$ cat config.mk
export PLATFORM = ihp-sg13g2
export DESIGN_NAME = reaction_game_flat
export DESIGN_NICKNAME = d
export VERILOG_FILES = /design/src/rtl/reaction_game_pkg.sv /design/src/rtl/reaction_game_if.sv /design/src/rtl/reaction_game_key_debounce.sv /design/src/rtl/reaction_game.sv /design/src/flat_wrapper.sv
export SDC_FILE = /design/constraint.sdc
export NUM_CORES = 1
export LEC_CHECK = 0
export ABC_AREA = 0
export CAP_MARGIN = 20
export CORE_MARGIN = 20
export CORE_UTILIZATION = 49
export CTS_CLUSTER_DIAMETER = 50
export CTS_CLUSTER_SIZE = 4
export DETAILED_ROUTE_END_ITERATION = 16
export DONT_BUFFER_PORTS = 1
export PLACE_DENSITY = 0.67
export SLEW_MARGIN = 15
export SYNTH_ARGS = -nofsm -noshare
export SYNTH_HDL_FRONTEND = slang
export SYNTH_SLANG_ARGS = --single-unit
$ cat constraint.sdc
create_clock -name clk_in -period 3.6 [get_ports clk_in]
set_input_delay 0.18 -clock clk_in [delete_from_list [all_inputs] [get_ports clk_in]]
set_output_delay 0.18 -clock clk_in [all_outputs]
set_load 0.01 [all_outputs]
$ cat src/rtl/reaction_game_pkg.sv
// reaction_game_pkg: shared FSM states, target modes, LFSR and 7-segment constants
package reaction_game_pkg;
  localparam logic [1:0] WAIT = 2'd0, SHOW = 2'd1, COOL = 2'd2;
  localparam int MODE_WALK = 0, MODE_LFSR = 1;
  localparam logic [15:0] LFSR_SEED = 16'hACE1;
  // right-shifting Fibonacci taps at bits 0,2,3,5 give x^16+x^14+x^13+x^11+1
  localparam logic [15:0] LFSR_TAPS = 16'h002D;
  // active-low {a..g}; codes above 9 blank the digit
  localparam logic [15:0][6:0] SEG7 = {{6{7'h7f}},
    7'b0000100, 7'b0000000, 7'b0001111, 7'b0100000, 7'b0100100,
    7'b1001100, 7'b0000110, 7'b0010010, 7'b1001111, 7'b0000001};
endpackage

$ cat src/rtl/reaction_game_if.sv
// reaction_game_if: keys, LEDs, judge pulses, score and display lines of the game core
interface reaction_game_if #(parameter int CHANNELS = 4, parameter int DIGITS = 2);
  logic [CHANNELS-1:0] key_in, led_out;
  logic hit, miss;
  logic [4*DIGITS-1:0] score;
  logic [DIGITS-1:0] select_out;
  logic [6:0] segment_out;
  modport master(output key_in, input led_out, hit, miss, score, select_out, segment_out);
  modport slave(input key_in, output led_out, hit, miss, score, select_out, segment_out);
endinterface

$ cat src/rtl/reaction_game_key_debounce.sv
// key_debounce: per-channel counters accepting a key state after DEBOUNCE equal samples
module key_debounce #(
  parameter int CHANNELS = 4,
  parameter int DEBOUNCE = 3
) (
  input  logic                clk,
  input  logic                rst,
  input  logic                tick_i,
  input  logic [CHANNELS-1:0] key_i,
  output logic [CHANNELS-1:0] db_o,
  output logic [CHANNELS-1:0] rise_o
);
  localparam int CW = $clog2(DEBOUNCE + 1);
  logic [CHANNELS-1:0][CW-1:0] cnt_q, cnt_d;
  logic [CHANNELS-1:0] db_q, db_d, rise_q;
  always_comb begin
    cnt_d = cnt_q;
    db_d = db_q;
    for (int i = 0; i < CHANNELS; i++)
      if (tick_i) begin
        cnt_d[i] = key_i[i] == db_q[i] || cnt_q[i] == CW'(DEBOUNCE - 1) ? '0 : cnt_q[i] + 1'b1;
        db_d[i] = db_q[i] ^ (key_i[i] != db_q[i] && cnt_q[i] == CW'(DEBOUNCE - 1));
      end
  end
  always_ff @(posedge clk)
    if (rst) begin
      cnt_q <= '0;
      db_q <= '0;
      rise_q <= '0;
    end else begin
      cnt_q <= cnt_d;
      db_q <= db_d;
      rise_q <= db_d & ~db_q;
    end
  assign db_o = db_q;
  assign rise_o = rise_q;
endmodule

$ cat src/rtl/reaction_game.sv
// reaction_game: tick-enabled reaction game with judge FSM, BCD score and multiplexed 7-segment display
module reaction_game import reaction_game_pkg::*; #(
  parameter int CHANNELS    = 4,
  parameter int DIGITS      = 2,
  parameter int STEP_DIV    = 2**24,
  parameter int SCAN_DIV    = 2**20,
  parameter int REFRESH_DIV = 2**15,
  parameter int DEBOUNCE    = 3,
  parameter int MODE        = MODE_WALK
) (
  input logic clk_in,
  input logic clr,
  reaction_game_if.slave bus
);
  localparam int SW = STEP_DIV > 1 ? $clog2(STEP_DIV) : 1;
  localparam int KW = SCAN_DIV > 1 ? $clog2(SCAN_DIV) : 1;
  localparam int RW = REFRESH_DIV > 1 ? $clog2(REFRESH_DIV) : 1;
  localparam int IW = $clog2(CHANNELS);
  localparam int DW = DIGITS > 1 ? $clog2(DIGITS) : 1;
  logic [SW-1:0] step_q;
  logic [KW-1:0] scan_q;
  logic [RW-1:0] ref_q;
  logic step_tick, scan_tick, ref_tick;
  logic [CHANNELS-1:0] db, rise, risen;
  logic [1:0] state_q, state_d;
  logic [IW-1:0] tgt_q, tgt_d, walk, rnd;
  logic [15:0] lfsr_q, lfsr_d;
  logic hit_q, hit_d, miss_q, miss_d, good, carry;
  logic [4*DIGITS-1:0] score_q, score_d, bcd_inc;
  logic [DW-1:0] dig_q, dig_d;
  logic [DIGITS-1:0] sel_q;
  logic [6:0] seg_q;

  function automatic logic [IW-1:0] next_idx(input logic [IW-1:0] i);
    return i == IW'(CHANNELS - 1) ? '0 : i + 1'b1;
  endfunction

  assign step_tick = step_q == SW'(STEP_DIV - 1);
  assign scan_tick = scan_q == KW'(SCAN_DIV - 1);
  assign ref_tick = ref_q == RW'(REFRESH_DIV - 1);

  key_debounce #(.CHANNELS(CHANNELS), .DEBOUNCE(DEBOUNCE)) u_debounce (
    .clk(clk_in), .rst(clr), .tick_i(scan_tick), .key_i(bus.key_in), .db_o(db), .rise_o(rise)
  );

  always_comb begin
    risen = rise & db;
    lfsr_d = step_tick ? {^(lfsr_q & LFSR_TAPS), lfsr_q[15:1]} : lfsr_q;
    rnd = IW'(lfsr_d % 16'(CHANNELS));
    walk = state_q == WAIT ? '0 : next_idx(tgt_q);
    good = risen == (CHANNELS'(1) << tgt_q);
    // a press judged together with a step tick still lands in SHOW on the new target
    hit_d = state_q == SHOW && |risen && good;
    miss_d = state_q == SHOW && (|risen ? !good : step_tick);
    state_d = step_tick ? SHOW : hit_d || miss_d ? COOL : state_q;
    tgt_d = !step_tick ? tgt_q : MODE == MODE_LFSR ? (rnd == tgt_q ? next_idx(rnd) : rnd) : walk;
    carry = 1'b1;
    bcd_inc = score_q;
    for (int i = 0; i < DIGITS; i++) begin
      bcd_inc[4*i +: 4] = carry ? (score_q[4*i +: 4] == 4'd9 ? 4'd0 : score_q[4*i +: 4] + 4'd1) : score_q[4*i +: 4];
      carry = carry && score_q[4*i +: 4] == 4'd9;
    end
    score_d = hit_d ? bcd_inc : score_q;
    dig_d = dig_q == DW'(DIGITS - 1) ? '0 : dig_q + 1'b1;
  end

  always_ff @(posedge clk_in)
    if (clr) begin
      step_q <= '0;
      scan_q <= '0;
      ref_q <= '0;
      state_q <= WAIT;
      tgt_q <= '0;
      lfsr_q <= LFSR_SEED;
      hit_q <= 1'b0;
      miss_q <= 1'b0;
      score_q <= '0;
      dig_q <= '0;
      sel_q <= ~DIGITS'(1);
      seg_q <= SEG7[0];
    end else begin
      step_q <= step_tick ? '0 : step_q + 1'b1;
      scan_q <= scan_tick ? '0 : scan_q + 1'b1;
      ref_q <= ref_tick ? '0 : ref_q + 1'b1;
      state_q <= state_d;
      tgt_q <= tgt_d;
      lfsr_q <= lfsr_d;
      hit_q <= hit_d;
      miss_q <= miss_d;
      score_q <= score_d;
      if (ref_tick) begin
        dig_q <= dig_d;
        sel_q <= ~(DIGITS'(1) << dig_d);
        seg_q <= SEG7[score_q[4*dig_d +: 4]];
      end
    end

  assign bus.led_out = state_q == SHOW ? (CHANNELS'(1) << tgt_q) : '0;
  assign bus.hit = hit_q;
  assign bus.miss = miss_q;
  assign bus.score = score_q;
  assign bus.select_out = sel_q;
  assign bus.segment_out = seg_q;
endmodule

$ cat src/flat_wrapper.sv
// flat-port wrapper written by rule: the top's interface ports become plain ports
module reaction_game_flat import reaction_game_pkg::*;
#(
  parameter int CHANNELS    = 4,
  parameter int DIGITS      = 2,
  parameter int STEP_DIV    = 2**24,
  parameter int SCAN_DIV    = 2**20,
  parameter int REFRESH_DIV = 2**15,
  parameter int DEBOUNCE    = 3,
  parameter int MODE        = MODE_WALK
)
  (clk_in, clr, bus_key_in, bus_led_out, bus_hit, bus_miss, bus_score, bus_select_out, bus_segment_out);
  reaction_game_if #(.CHANNELS(CHANNELS), .DIGITS(DIGITS)) bus_i ();
  input logic clk_in;
  input logic clr;
  input wire logic [$bits(bus_i.key_in)-1:0] bus_key_in;
  output wire logic [$bits(bus_i.led_out)-1:0] bus_led_out;
  output wire logic [$bits(bus_i.hit)-1:0] bus_hit;
  output wire logic [$bits(bus_i.miss)-1:0] bus_miss;
  output wire logic [$bits(bus_i.score)-1:0] bus_score;
  output wire logic [$bits(bus_i.select_out)-1:0] bus_select_out;
  output wire logic [$bits(bus_i.segment_out)-1:0] bus_segment_out;
  assign bus_i.key_in = bus_key_in;
  assign bus_led_out = bus_i.led_out;
  assign bus_hit = bus_i.hit;
  assign bus_miss = bus_i.miss;
  assign bus_score = bus_i.score;
  assign bus_select_out = bus_i.select_out;
  assign bus_segment_out = bus_i.segment_out;
  reaction_game #(.CHANNELS(CHANNELS), .DIGITS(DIGITS), .STEP_DIV(STEP_DIV), .SCAN_DIV(SCAN_DIV), .REFRESH_DIV(REFRESH_DIV), .DEBOUNCE(DEBOUNCE), .MODE(MODE)) u_core (.clk_in(clk_in), .clr(clr), .bus(bus_i));
endmodule
# Yosys cells after proc, flatten, opt, wreduce, memory -nomap -nowiden
# Memory sizes are Yosys's and may differ from the RTL's. A register that Yosys moved wholly into a read port is not among the register bits.
# Cells that the tools add are included.
[classes]
n_bitwise = 8
addsub = 11
reduce_logical = 20
n_eq_ne = 20
muxes = 17
shift = 3
[ops]
columns = ["operator", "n"]
rows = [
  ["$add 24x1->24 const B", 1],
  ["$eq 24x24->1 const B", 1],
  ["$add 20x1->20 const B", 1],
  ["$eq 20x20->1 const B", 1],
  ["$add 15x1->15 const B", 1],
  ["$eq 15x15->1 const B", 1],
  ["$mux 2", 6],
  ["$mux 4", 3],
  ["$add 2x1->2 const B", 5],
  ["$eq 2x2->1 const B", 5],
  ["$add 4x1->4 const B", 2],
  ["$and 4x4->4", 2],
  ["$eq 4x4->1 const B", 2],
  ["$mux 1", 8],
  ["$shiftx 8x4->4", 1],
  ["$logic_and 1x1->1", 7],
  ["$reduce_or 2->1", 3],
  ["$logic_or 1x1->1", 5],
  ["$eq 1x1->1", 4],
  ["$eq 4x4->1", 1],
  ["$ne 1x1->1", 4],
  ["$not 4->4", 1],
  ["$reduce_or 4->1", 1],
  ["$shl 1x2->4 const A", 1],
  ["9 further kinds", 12],
]
[totals]
word_cells = 98
mem_bits_ro = 112
reg_bits = 92
output_inout_bits = 23
n_memories = 1
inputBits = 6
[memory_table]
columns = ["memory", "depth", "word_bits", "read_ports", "rd_clocked_by_memory_dff", "write_ports", "line_no", "source"]
rows = [
  ["(name not given)", 16, 7, 1, 1, 0, "reaction_game.sv:94", "seg_q <= SEG7[score_q[4*dig_d +: 4]];"],
]

# Logic depth before layout (Yosys ltp)
# Gate-level depths: netlist of run 1.
[depth]
depth_word = 8
ltp_mapped = 8
mapped_depth_nobuf = 5

# Modules after synthesis
# A second synthesis of run 1 with hierarchy kept.
[unflattened]
cells_unflattened = 535
hier_area_um2 = 9215.1
[modules_own_cells]
columns = ["module", "n_inst", "seq_area_each_um2", "area_per_inst_um2", "cells_per_inst"]
rows = [
  ["reaction_game", 1, 4017.1, 7792.6, 455],
  ["key_debounce", 1, 783.8, 1422.5, 80],
]

# Worst setup path before layout of run 1
# No wires, ideal clock.
[synth_timing]
path_kind = "register to register"
start = "register u_core.step_q[0]"
end = "register u_core.tgt_q[0]"
path_buffers = 2
synth_period_minus_slack_ps = 1300
required_ps = 3476
arrival_ps = 1175
path_slack_ps = 2300
setup_ps = 124
path_stages_with_launch = 8
cell_sequence = "dfrbpq_1 nand4_1 nor4_2 buf_8 nand4_1 buf_4 or3_1 a21oi_2"
[synth_via]
elab_chain_len = 1
[synth_lines]
columns = ["item", "line_no", "source"]
rows = [
  ["start, declared", "reaction_game.sv:20", "logic [SW-1:0] step_q;"],
  ["start signal, assigned", "reaction_game.sv:82", "step_q <= step_tick ? '0 : step_q + 1'b1;"],
  ["$eq 24x24->1", "reaction_game.sv:38", "assign step_tick = step_q == SW'(STEP_DIV - 1);"],
  ["end signal, assigned", "reaction_game.sv:86", "tgt_q <= tgt_d;"],
  ["end, declared", "reaction_game.sv:26", "logic [IW-1:0] tgt_q, tgt_d, walk, rnd;"],
]
# Every way passes these cells.
# A chain may end at the register's enable or synchronous reset.

# Worst setup path after layout of run 1
[layout_timing]
start = "register u_core.step_q[0]"
end = "register u_core.step_q[1]"
[layout_via]
elab_chain_len = 2
elab_cells_between_ends = 3
cone_classes = "add/sub (1); eq/ne (1); reduce/logical (1)"
[layout_lines]
columns = ["item"]
rows = [
  ["branches (longest 2 deep; another with $add 24x1->24)"],
]
# Parallel ways; which one is timed is not known.

==> run metrics, run 1 <==
n_diodes=0; Die H=176.1 µm; Top Ports=29; global-route wire length before repair=a little over 20000 µm; via count=3667; fillers=979; Post-CTS Setup Inserts=0; Required @ worst endpoint=3820 ps; final WL=between 10000 and 15000 µm; core region area=17970 µm²; post-synth design cell area=9074 µm²; leakage power=523.9 nW; share of layout cells above drive strength 1=3.182%; Initial Utilization=50.49%; number of global-route vias before repair=3499; Remaining DRCs=0; Clock Skew=5.175 ps; most frequent cells in the layout=dfrbpq_1 (98), tiehi (98), nor2_1 (90), nand2_1 (44), xor2_1 (35); Wirelength per Cell=19.30 µm; # setup viols final=0; maxcap violations=0; Final Cycle Share=46.57%; row count=35; IO buf count=0; Highest Clock Rate=approximately 0.60 GHz; Final Slew Violations=0; Worst setup EP type=flip-flop; initial antenna violation count=0; failing checks=fanout limit; hpwl dp=8792 µm; Yosys warning count=1; Layout area overhead=12.20%; Root Buffer=buf_4; Metal4 WL=a little under 200 µm; Most used DFF post-synth=dfrbpq_1; worst rel slew slack=between 80 and 90%; Seq/Total Area, Yosys=52.91%; die area=31000 µm²; Final Util=between 50 and 60%; Clock Sinks=98; total gr overflow=0; Setup CP Type=reg2reg; setup TNS=0 ps; CTS Buf Count=17; RD Place Congestion=about 0.47; Hold Vio Cnt, Final=0; CTS max path bufs=2; Pwr Total=~2.1 mW; CTS tree=built; tap cells=0; Total Nets Final=654; Total GRT Usage=5.632%; Hold WC Path Type=in2reg; DP Worst Slack=between 1500 and 2000 ps; Synth Area per Inst=16.83 µm²; DRT iter0 DRCs=between 100 and 150; Synth top area share=a little over half; Arr. time, crit path=roughly 1900 ps; Cells after Synth=539; die width=roughly 180 µm; fin crit period=about 1700 ps; Startpoint Class=flip-flop; Antenna Nets Post-Route=0; DR WL Metal3=5370 µm; vias per inst=5.556; Max IR drop VDD=roughly 4500 µV; drt pass-1 iters=4; Metal2 WL=7139 µm; number of synthesized register bits=98; Final WS setup=around 1900 ps; clock-pin slew on the worst setup and hold paths=40 ps; largest area contributor in the netlist=dfrbpq_1; max-fanout violation count=1; Slew @ Worst Pin=440.1 ps; Synth area leaders=dfrbpq_1 (53%), nor2_1 (7.2%), xor2_1 (5.6%), xnor2_1 (3.7%), nand2_1 (3.5%); post_cts resized=0; insertion delay to the later sink of the worst-skew pair=330 ps; R2R Setup Slk=1920 ps; Yosys cell types=34; CP Max Fanout=8; RSZ-0062 raised after global routing=no; PD cells=around 210 nW/µm²; status=finished, violations left; pin count of the biggest net entering global routing=57; Hold Buf Count CTS=6; H-tree level count=4
## power by group
part	internal (mW)	switching [mW]	total, mW
Sequential	1.48	0.00519	1.48
Combinational	0.0124	0.0290	0.0414
Clock	0.347	0.277	0.625
Total	1.84	0.311	2.15
## flip-flops by register name, indices dropped and copies added (netlist names), 4 cells and up
name / count
u_core.ref_q: 15
u_core.bus.segment_out: 7
u_core.bus.score: 8
u_core.u_debounce.db_o: 4
u_core.u_debounce.cnt_q: 8
u_core.step_q: 24
u_core.scan_q: 20
u_core.u_debounce.rise_o: 4
## routing by layer
layer   GRT usage, %  vias to the layer above  part of all wire, %
Metal2         14.76                     1605                   56
Metal4             0                        2                  1.6
Metal5             0                        -                 0.23
Metal1             -                     2009                    -
Metal3         8.520                       51                   42
## through the flow
stage / hold WS (ps) / cell area [µm²] / std cells
final: 14.32 / 10180 / 660
after global routing: 6.970 / 10180 / 660
after CTS: 0.5648 / 10100 / 650
after detailed placement: 265.1 / 9533 / 613
after global placement: 265.7 / 9533 / 613
after floorplan: 280.2 / 9778 / 636
## worst max-delay path: stages, from the launching register on
cell,delay (ps)
dfrbpq_1,230
nand4_1,270
nor4_2,230
nand4_1,370
nand2_2,190
buf_1,200
nor2_1,70
## final cells by class
type                            count  area [µm²]  area share [%]
Clock inverter                     14       76.20          0.7485
Multi-Input combinational cell    387        3832           37.64
Clock buffer                       17       391.9           3.850
Timing Repair Buffer               27       259.5           2.549
Sequential cell                    98        4801           47.16
Inverter                           19       108.9           1.069
Tie cell                           98       711.2           6.986
## path summary, 6_finish.rpt
check | from | to | cells after the start
max reg2reg | u_core.step_q[0] | u_core.step_q[1] | 6
max | u_core.step_q[0] | u_core.step_q[1] | 6
min | clr | u_core.bus.score[6] | 2
min reg2reg | u_core.u_debounce.cnt_q[2] | u_core.u_debounce.cnt_q[2] | 2
## cells by family (layout without fill, tap and decap cells)
group | Yosys count | count (layout) | share of synthesized area, %
and+or+nand+nor | 264 | 264 | 25.26
DFF | 98 | 98 | 52.91
xor gates and xnor gates | 58 | 58 | 9.278
AOI/OAI and AO/OA | 56 | 56 | 5.898
buffers and inverters | 53 | 77 | 4.779
muxes | 9 | 9 | 1.800
other | 1 | 98 | 0.07999
## Yosys cell counts (all sizes together) (14+ instances only)
library cell / count
o21ai: 19
nor2: 90
nand2b: 14
a21oi: 30
buf: 34
inv: 19
nand3: 33
nand4: 23
nand2: 45
dfrbpq: 98
xor2: 35
xnor2: 23
No activity file was read; power rests on OpenSTA's default activity.
==> inputs of run 2 (changes only) <==
--- a/config.mk
+++ b/config.mk
@@ -13,7 +13,7 @@
 export CTS_CLUSTER_SIZE = 4
 export DETAILED_ROUTE_END_ITERATION = 16
 export DONT_BUFFER_PORTS = 1
-export PLACE_DENSITY = 0.67
+export PLACE_DENSITY = 0.69
 export SLEW_MARGIN = 15
 export SYNTH_ARGS = -nofsm -noshare
 export SYNTH_HDL_FRONTEND = slang
==> constraint.sdc (replaced) <==
create_clock -name clk_in -period 1.5 [get_ports clk_in]
set_input_delay 0.075 -clock clk_in [delete_from_list [all_inputs] [get_ports clk_in]]
set_output_delay 0.075 -clock clk_in [all_outputs]
set_load 0.01 [all_outputs]
==> run metrics, run 2 (synthesized netlist as in run 1, its figures left out) <==
Slew @ Worst Pin=328.9 ps (-111.2 ps); die width=176.1 µm (unchanged); R2R Setup Slk=10 ps (-1910 ps); Top Ports=29 (unchanged); IO buf count=0 (unchanged); Clock Sinks=98 (unchanged); n_diodes=0 (unchanged); failing checks=fanout limit; Largest regs=u_core.step_q (24), u_core.scan_q (20), u_core.ref_q (15); post-route insts no fill=700 (+6.1%); Max IR drop VDD=9849 µV (+120%); global-route wire length before repair=22260 µm (+7.5%); RD Place Congestion=0.4739 (about the same); share of layout cells above drive strength 1=5.571% (+2.4 points); Critical path buffers and inverters=1 (unchanged); total gr overflow=0 (unchanged); drt pass-1 iters=4 (unchanged); Layout area overhead=18.02%; Slowest cell on crit path=dlygate4sd3_1; Final Util=59.59% (+2.9 points); Remaining DRCs=0 (unchanged); row count=35 (unchanged); Final Slew Violations=0 (unchanged); vias per inst=5.534 (-0.39%); slowest stage delay, CP=420 ps (+50 ps); Clock Skew=2.539 ps (-2.636 ps); leakage power=502.6 nW (-4.1%); Total GRT Usage=6.027% (+0.40 points); pin count of the biggest net entering global routing=47 (-18%); clock-pin slew on the worst setup and hold paths=40 ps (about the same); Hold WC Path Type=in2reg; most frequent cells in the layout=tiehi (98), dfrbpq_1 (94), nor2_1 (87), nand2_1 (44), xor2_1 (35); commonest non-fill, non-tap cell in the layout=tiehi; Arr. time, crit path=1710 ps (-180 ps); Antenna Nets Post-Route=0 (unchanged); hpwl dp=9457 µm (+7.6%); Startpoint Class=flip-flop; Final Cycle Share=99.34% (+53 points); tap cells=0 (unchanged); worst rel slew slack=86.88% (+4.4 points); max FFs per register=24 (unchanged); Required @ worst endpoint=1720 ps (-2100 ps); Total Nets Final=694 (+6.1%); status=finished, violations left; most flop-heavy register=u_core.step_q; initial antenna violation count=0 (unchanged); Hold Vio Cnt, Final=0 (unchanged); Wirelength per Cell=19.73 µm (+2.3%); Worst setup EP type=flip-flop; max-fanout violation count=1 (unchanged); CTS tree=built; CTS max path bufs=2 (unchanged); via count=3874 (+5.6%); CP Max Fanout=8 (unchanged); DRT iter0 DRCs=169 (+18%); PD cells=480.2 nW/µm² (+130%); DP Cell Count=625 (+2.0%); CP top delay family=buffers and inverters; number of global-route vias before repair=3679 (+5.1%); insertion delay to the later sink of the worst-skew pair=340 ps (about the same); crit path cell chain=xnor2_1 > mux2_1 > a21o_2 > o21ai_1 > nand3_1 > dlygate4sd3_1; H-tree level count=4 (unchanged); Highest Clock Rate=0.6711 GHz (+13%); CTS Buf Count=17 (unchanged); fin crit period=1490 ps (-186.5 ps); Root Buffer=buf_4; fillers=940 (-4.0%); RSZ-0062 raised after global routing=yes; Initial Utilization=50.49% (unchanged); Setup CP Type=reg2reg; Die H=176.1 µm (unchanged); core region area=17970 µm² (unchanged); die area=31000 µm² (unchanged); maxcap violations=0 (unchanged); # setup viols final=0 (unchanged); final WL=13810 µm (+8.4%)
## run 2: cell types whose count changed in the layout (fill, tap and decap cells not counted), moves of 3 or more
cell	delta
dlygate4sd3_1	+19
nor2_2	+3
buf_2	+7
buf_1	+13
dfrbpq_1	-4
nor2_1	-3
dfrbpq_2	+4
## run 2: worst paths after layout
kind / startpoint / to / cells past startpoint
min: clr / u_core.bus.segment_out[0] / 3
max reg2reg: u_core.tgt_q[0] / u_core.bus.score[7] / 6
max: u_core.tgt_q[0] / u_core.bus.score[7] / 6
min reg2reg: u_core.ref_q[0] / u_core.ref_q[0] / 1
## run 2: cell type report
| cell class | count | area, µm² | share of cell area (%) |
|---|---|---|---|
| Inverter | 19 | 108.9 | 1.017 |
| Timing Repair Buffer | 67 | 751.2 | 7.015 |
| Tie cell | 98 | 711.2 | 6.642 |
| Clock buffer | 17 | 391.9 | 3.660 |
| Clock inverter | 14 | 76.20 | 0.7116 |
| Multi-Input combinational cell | 387 | 3861 | 36.06 |
| Sequential cell | 98 | 4808 | 44.90 |
## run 2: where the power goes
part           internal, mW  switching, mW
sequential             3.55         0.0128
combinational        0.0311         0.0663
clock                 0.833          0.653
## run 2: repair_timing
action / CTS / global route
setup buffers: 0 / 11
hold buffers: 26 / 0
resized for setup: 0 / 12
setup endpoints to repair: 0 / 9
hold endpoints to repair: 69 / 0
## run 2: through the flow
step | power (mW) | instance area (µm²) | setup TNS, ps | worst slack, ps | hold WS (ps)
after floorplan | 3.664 | 9778 | 0 | 200.3 | 183.3
after global placement | 3.660 | 9640 | 0 | 196.5 | 158.1
after detailed placement | 3.662 | 9640 | 0 | 134.9 | 161.9
after CTS | 5.175 | 10530 | 0 | 15.22 | 19.22
after global routing | 5.276 | 10710 | -103.2 | -81.66 | 29.09
final | 5.143 | 10710 | 0 | 9.929 | 16.98
## run 2: worst register-to-register path, stage delays in order, from the launching register on
cell           delay, ps
dfrbpq_2             230
xnor2_1              110
mux2_1               180
a21o_2               190
o21ai_1              130
nand3_1              120
dlygate4sd3_1        420
## run 2: metal layers
metal / wire length, µm / up-vias / GRT usage (%)
Metal2: 7889 / 1700 / 16.44
Metal4: 415 / 0 / 0
Metal3: 5509 / 90 / 8.621
Metal5: 0 / - / 0
Metal1: - / 2084 / -
==> inputs of run 3 (changes only) <==
--- a/config.mk
+++ b/config.mk
@@ -6,14 +6,14 @@
 export NUM_CORES = 1
 export LEC_CHECK = 0
 export ABC_AREA = 0
+export BUFFER_PORTS_ARGS = -buffer_cell sg13g2_buf_2
 export CAP_MARGIN = 20
 export CORE_MARGIN = 20
 export CORE_UTILIZATION = 49
 export CTS_CLUSTER_DIAMETER = 50
 export CTS_CLUSTER_SIZE = 4
 export DETAILED_ROUTE_END_ITERATION = 16
-export DONT_BUFFER_PORTS = 1
-export PLACE_DENSITY = 0.69
+export PLACE_DENSITY = 0.71
 export SLEW_MARGIN = 15
 export SYNTH_ARGS = -nofsm -noshare
 export SYNTH_HDL_FRONTEND = slang
==> run metrics, run 3 (synthesized netlist as in run 1, its figures left out) <==
status=finished, violations left; failing checks=fanout limit; row count=35 (unchanged); IO buf count=28 (+28); CTS max path bufs=2 (unchanged); fin crit period=1351 ps (-139.5 ps); leakage power=515.1 nW (+2.5%); Top Ports=29 (unchanged); Max IR drop VDD=7863 µV (-20%); Clock Skew=5.545 ps (+3.006 ps); n_diodes=0 (unchanged); WHS Endpoint=u_core.bus.segment_out[4]; die width=176.1 µm (unchanged); initial antenna violation count=0 (unchanged); Largest regs=u_core.step_q (24), u_core.scan_q (20), u_core.ref_q (15); Slew @ Worst Pin=325.4 ps (-3.497 ps); worst rel slew slack=87.02% (+0.14 points); Clock Sinks=98 (unchanged); Hold WC Path Type=reg2reg; Wirelength per Cell=18.51 µm (-6.2%); pin count of the biggest net entering global routing=17 (-64%); Final Util=58.33% (-1.3 points); max-fanout violation count=1 (unchanged); Startpoint Class=flip-flop; Highest Clock Rate=0.7404 GHz (+10%); clock-pin slew on the worst setup and hold paths=40 ps (about the same); Hold Vio Cnt, Final=0 (unchanged); Critical path buffers and inverters=2 (+1); CP Max Fanout=8 (unchanged); final WL=12860 µm (-6.9%); Antenna Nets Post-Route=0 (unchanged); Final Slew Violations=0 (unchanged); most flop-heavy register=u_core.step_q; Setup CP Type=reg2reg; Layout area overhead=15.54%; reg-to-reg endpoint=u_core.step_q[7]; total gr overflow=0 (unchanged); Total GRT Usage=5.938% (-0.089 points); PD cells=491.1 nW/µm² (+2.3%); # setup viols final=0 (unchanged); CTS tree=built; Required @ worst endpoint=1730 ps (about the same); Storage cell area=4801 µm² (-0.15%); CTS Buf Count=17 (unchanged); Remaining DRCs=0 (unchanged); global-route wire length before repair=21790 µm (-2.1%); DRT iter0 DRCs=202 (+20%); hold_ws=294.3 ps (+277.4 ps); die area=31000 µm² (unchanged); insertion delay to the later sink of the worst-skew pair=340 ps (about the same); slowest stage delay, CP=230 ps (-190 ps); RSZ-0062 raised after global routing=no; setup TNS=0 ps (unchanged); share of layout cells above drive strength 1=7.770% (+2.2 points); max FFs per register=24 (unchanged); most frequent CP cell=nand4_1; drt pass-1 iters=4 (unchanged); FF-to-FF Start=u_core.step_q[5]; Worst setup EP type=flip-flop; maxcap violations=0 (unchanged); vias per inst=5.432 (-1.9%); WHS Path Cells=2 (-1); R2R Setup Slk=150 ps (+140 ps); Root Buffer=buf_4; number of global-route vias before repair=3756 (+2.1%); RD Place Congestion=0.4863 (+2.6%); H-tree level count=4 (unchanged); core region area=17970 µm² (unchanged); CP Depth=7 (+1); Hold Crit Start=u_core.bus.segment_out[4]; fillers=933 (-0.74%); Final Cycle Share=90.04% (-9.3 points); Reg2Reg Depth=7 (+1); CP top delay family=simple AND/OR/NAND/NOR gates; most frequent cells in the layout=dfrbpq_1 (98), tiehi (98), nor2_1 (89), nand2_1 (44), xor2_1 (35); Initial Utilization=50.49% (unchanged); Total Nets Final=689 (-0.72%); hpwl dp=9893 µm (+4.6%); tap cells=0 (unchanged); Multi-input gate area=3836 µm² (-0.66%); via count=3775 (-2.6%); Arr. time, crit path=1580 ps (-130 ps); Slowest cell on crit path=nor4_2; crit path cell chain=nand4_1 > nor4_2 > nand4_1 > buf_1 > nand2_2 > buf_4 > nor2_1; Die H=176.1 µm (unchanged)
## run 3: how the worst max path moves through the flow
| stage | start | endpoint | slack (ps) |
|---|---|---|---|
| finish | u_core.step_q[5] | u_core.step_q[7] | 150 |
| detailed placement | u_core.step_q[5] | u_core.step_q[7] | 150 |
| floorplan | u_core.step_q[0] | u_core.tgt_q[0] | 200 |
| CTS | u_core.step_q[5] | u_core.step_q[7] | 140 |
| global route | u_core.scan_q[9] | u_core.u_debounce.db_o[3] | 30 |
| global placement | u_core.step_q[5] | u_core.step_q[1] | 210 |
## run 3: repair_timing
action                                 in CTS  in global routing
gates resized for setup                     0                  1
hold buffers                                5                  0
setup buffers                               0                  0
setup endpoints to repair                   0                  1
endpoints found under the hold margin       9                  0
## run 3: layer usage
metal / vias to the layer above / part of all wire, % / GRT usage, % / routed length (µm)
Metal1: 2075 / - / - / -
Metal2: 1644 / 59 / 16.30 / 7620
Metal3: 56 / 39 / 8.419 / 5036
Metal4: 0 / 1.6 / 0 / 206
Metal5: - / 0 / 0 / 0
## run 3: stage by stage
step	cells	cell area [µm²]	worst slack [ps]	power (mW)
finish	695	10480	149.4	5.148
global route	695	10480	30.88	5.308
CTS	695	10480	144.9	5.195
detailed placement	659	9930	154.9	3.687
global placement	659	9930	214.1	3.685
floorplan	636	9778	200.3	3.664
## run 3: power breakdown
| group | internal (mW) | total [mW] | switching [mW] |
|---|---|---|---|
| clock | 0.833 | 1.49 | 0.656 |
| combinational | 0.0316 | 0.101 | 0.0692 |
| sequential | 3.54 | 3.56 | 0.0127 |
## run 3: tightest hold or removal path, delay by kind of cell, from the launching register on
kind / cells / cell delay [ps]
flops: 1 / 180
compound gates: 1 / 50
simple gates: 1 / 30
## run 3: area by class of cell
type / instances / area share, %
flip-flops and latches: 98 / 45.79
inverters: 19 / 1.038
multi-input cells: 387 / 36.59
tie cells: 98 / 6.784
clock buffers: 17 / 3.738
clock inverters: 14 / 0.7269
repair buffers: 62 / 5.331
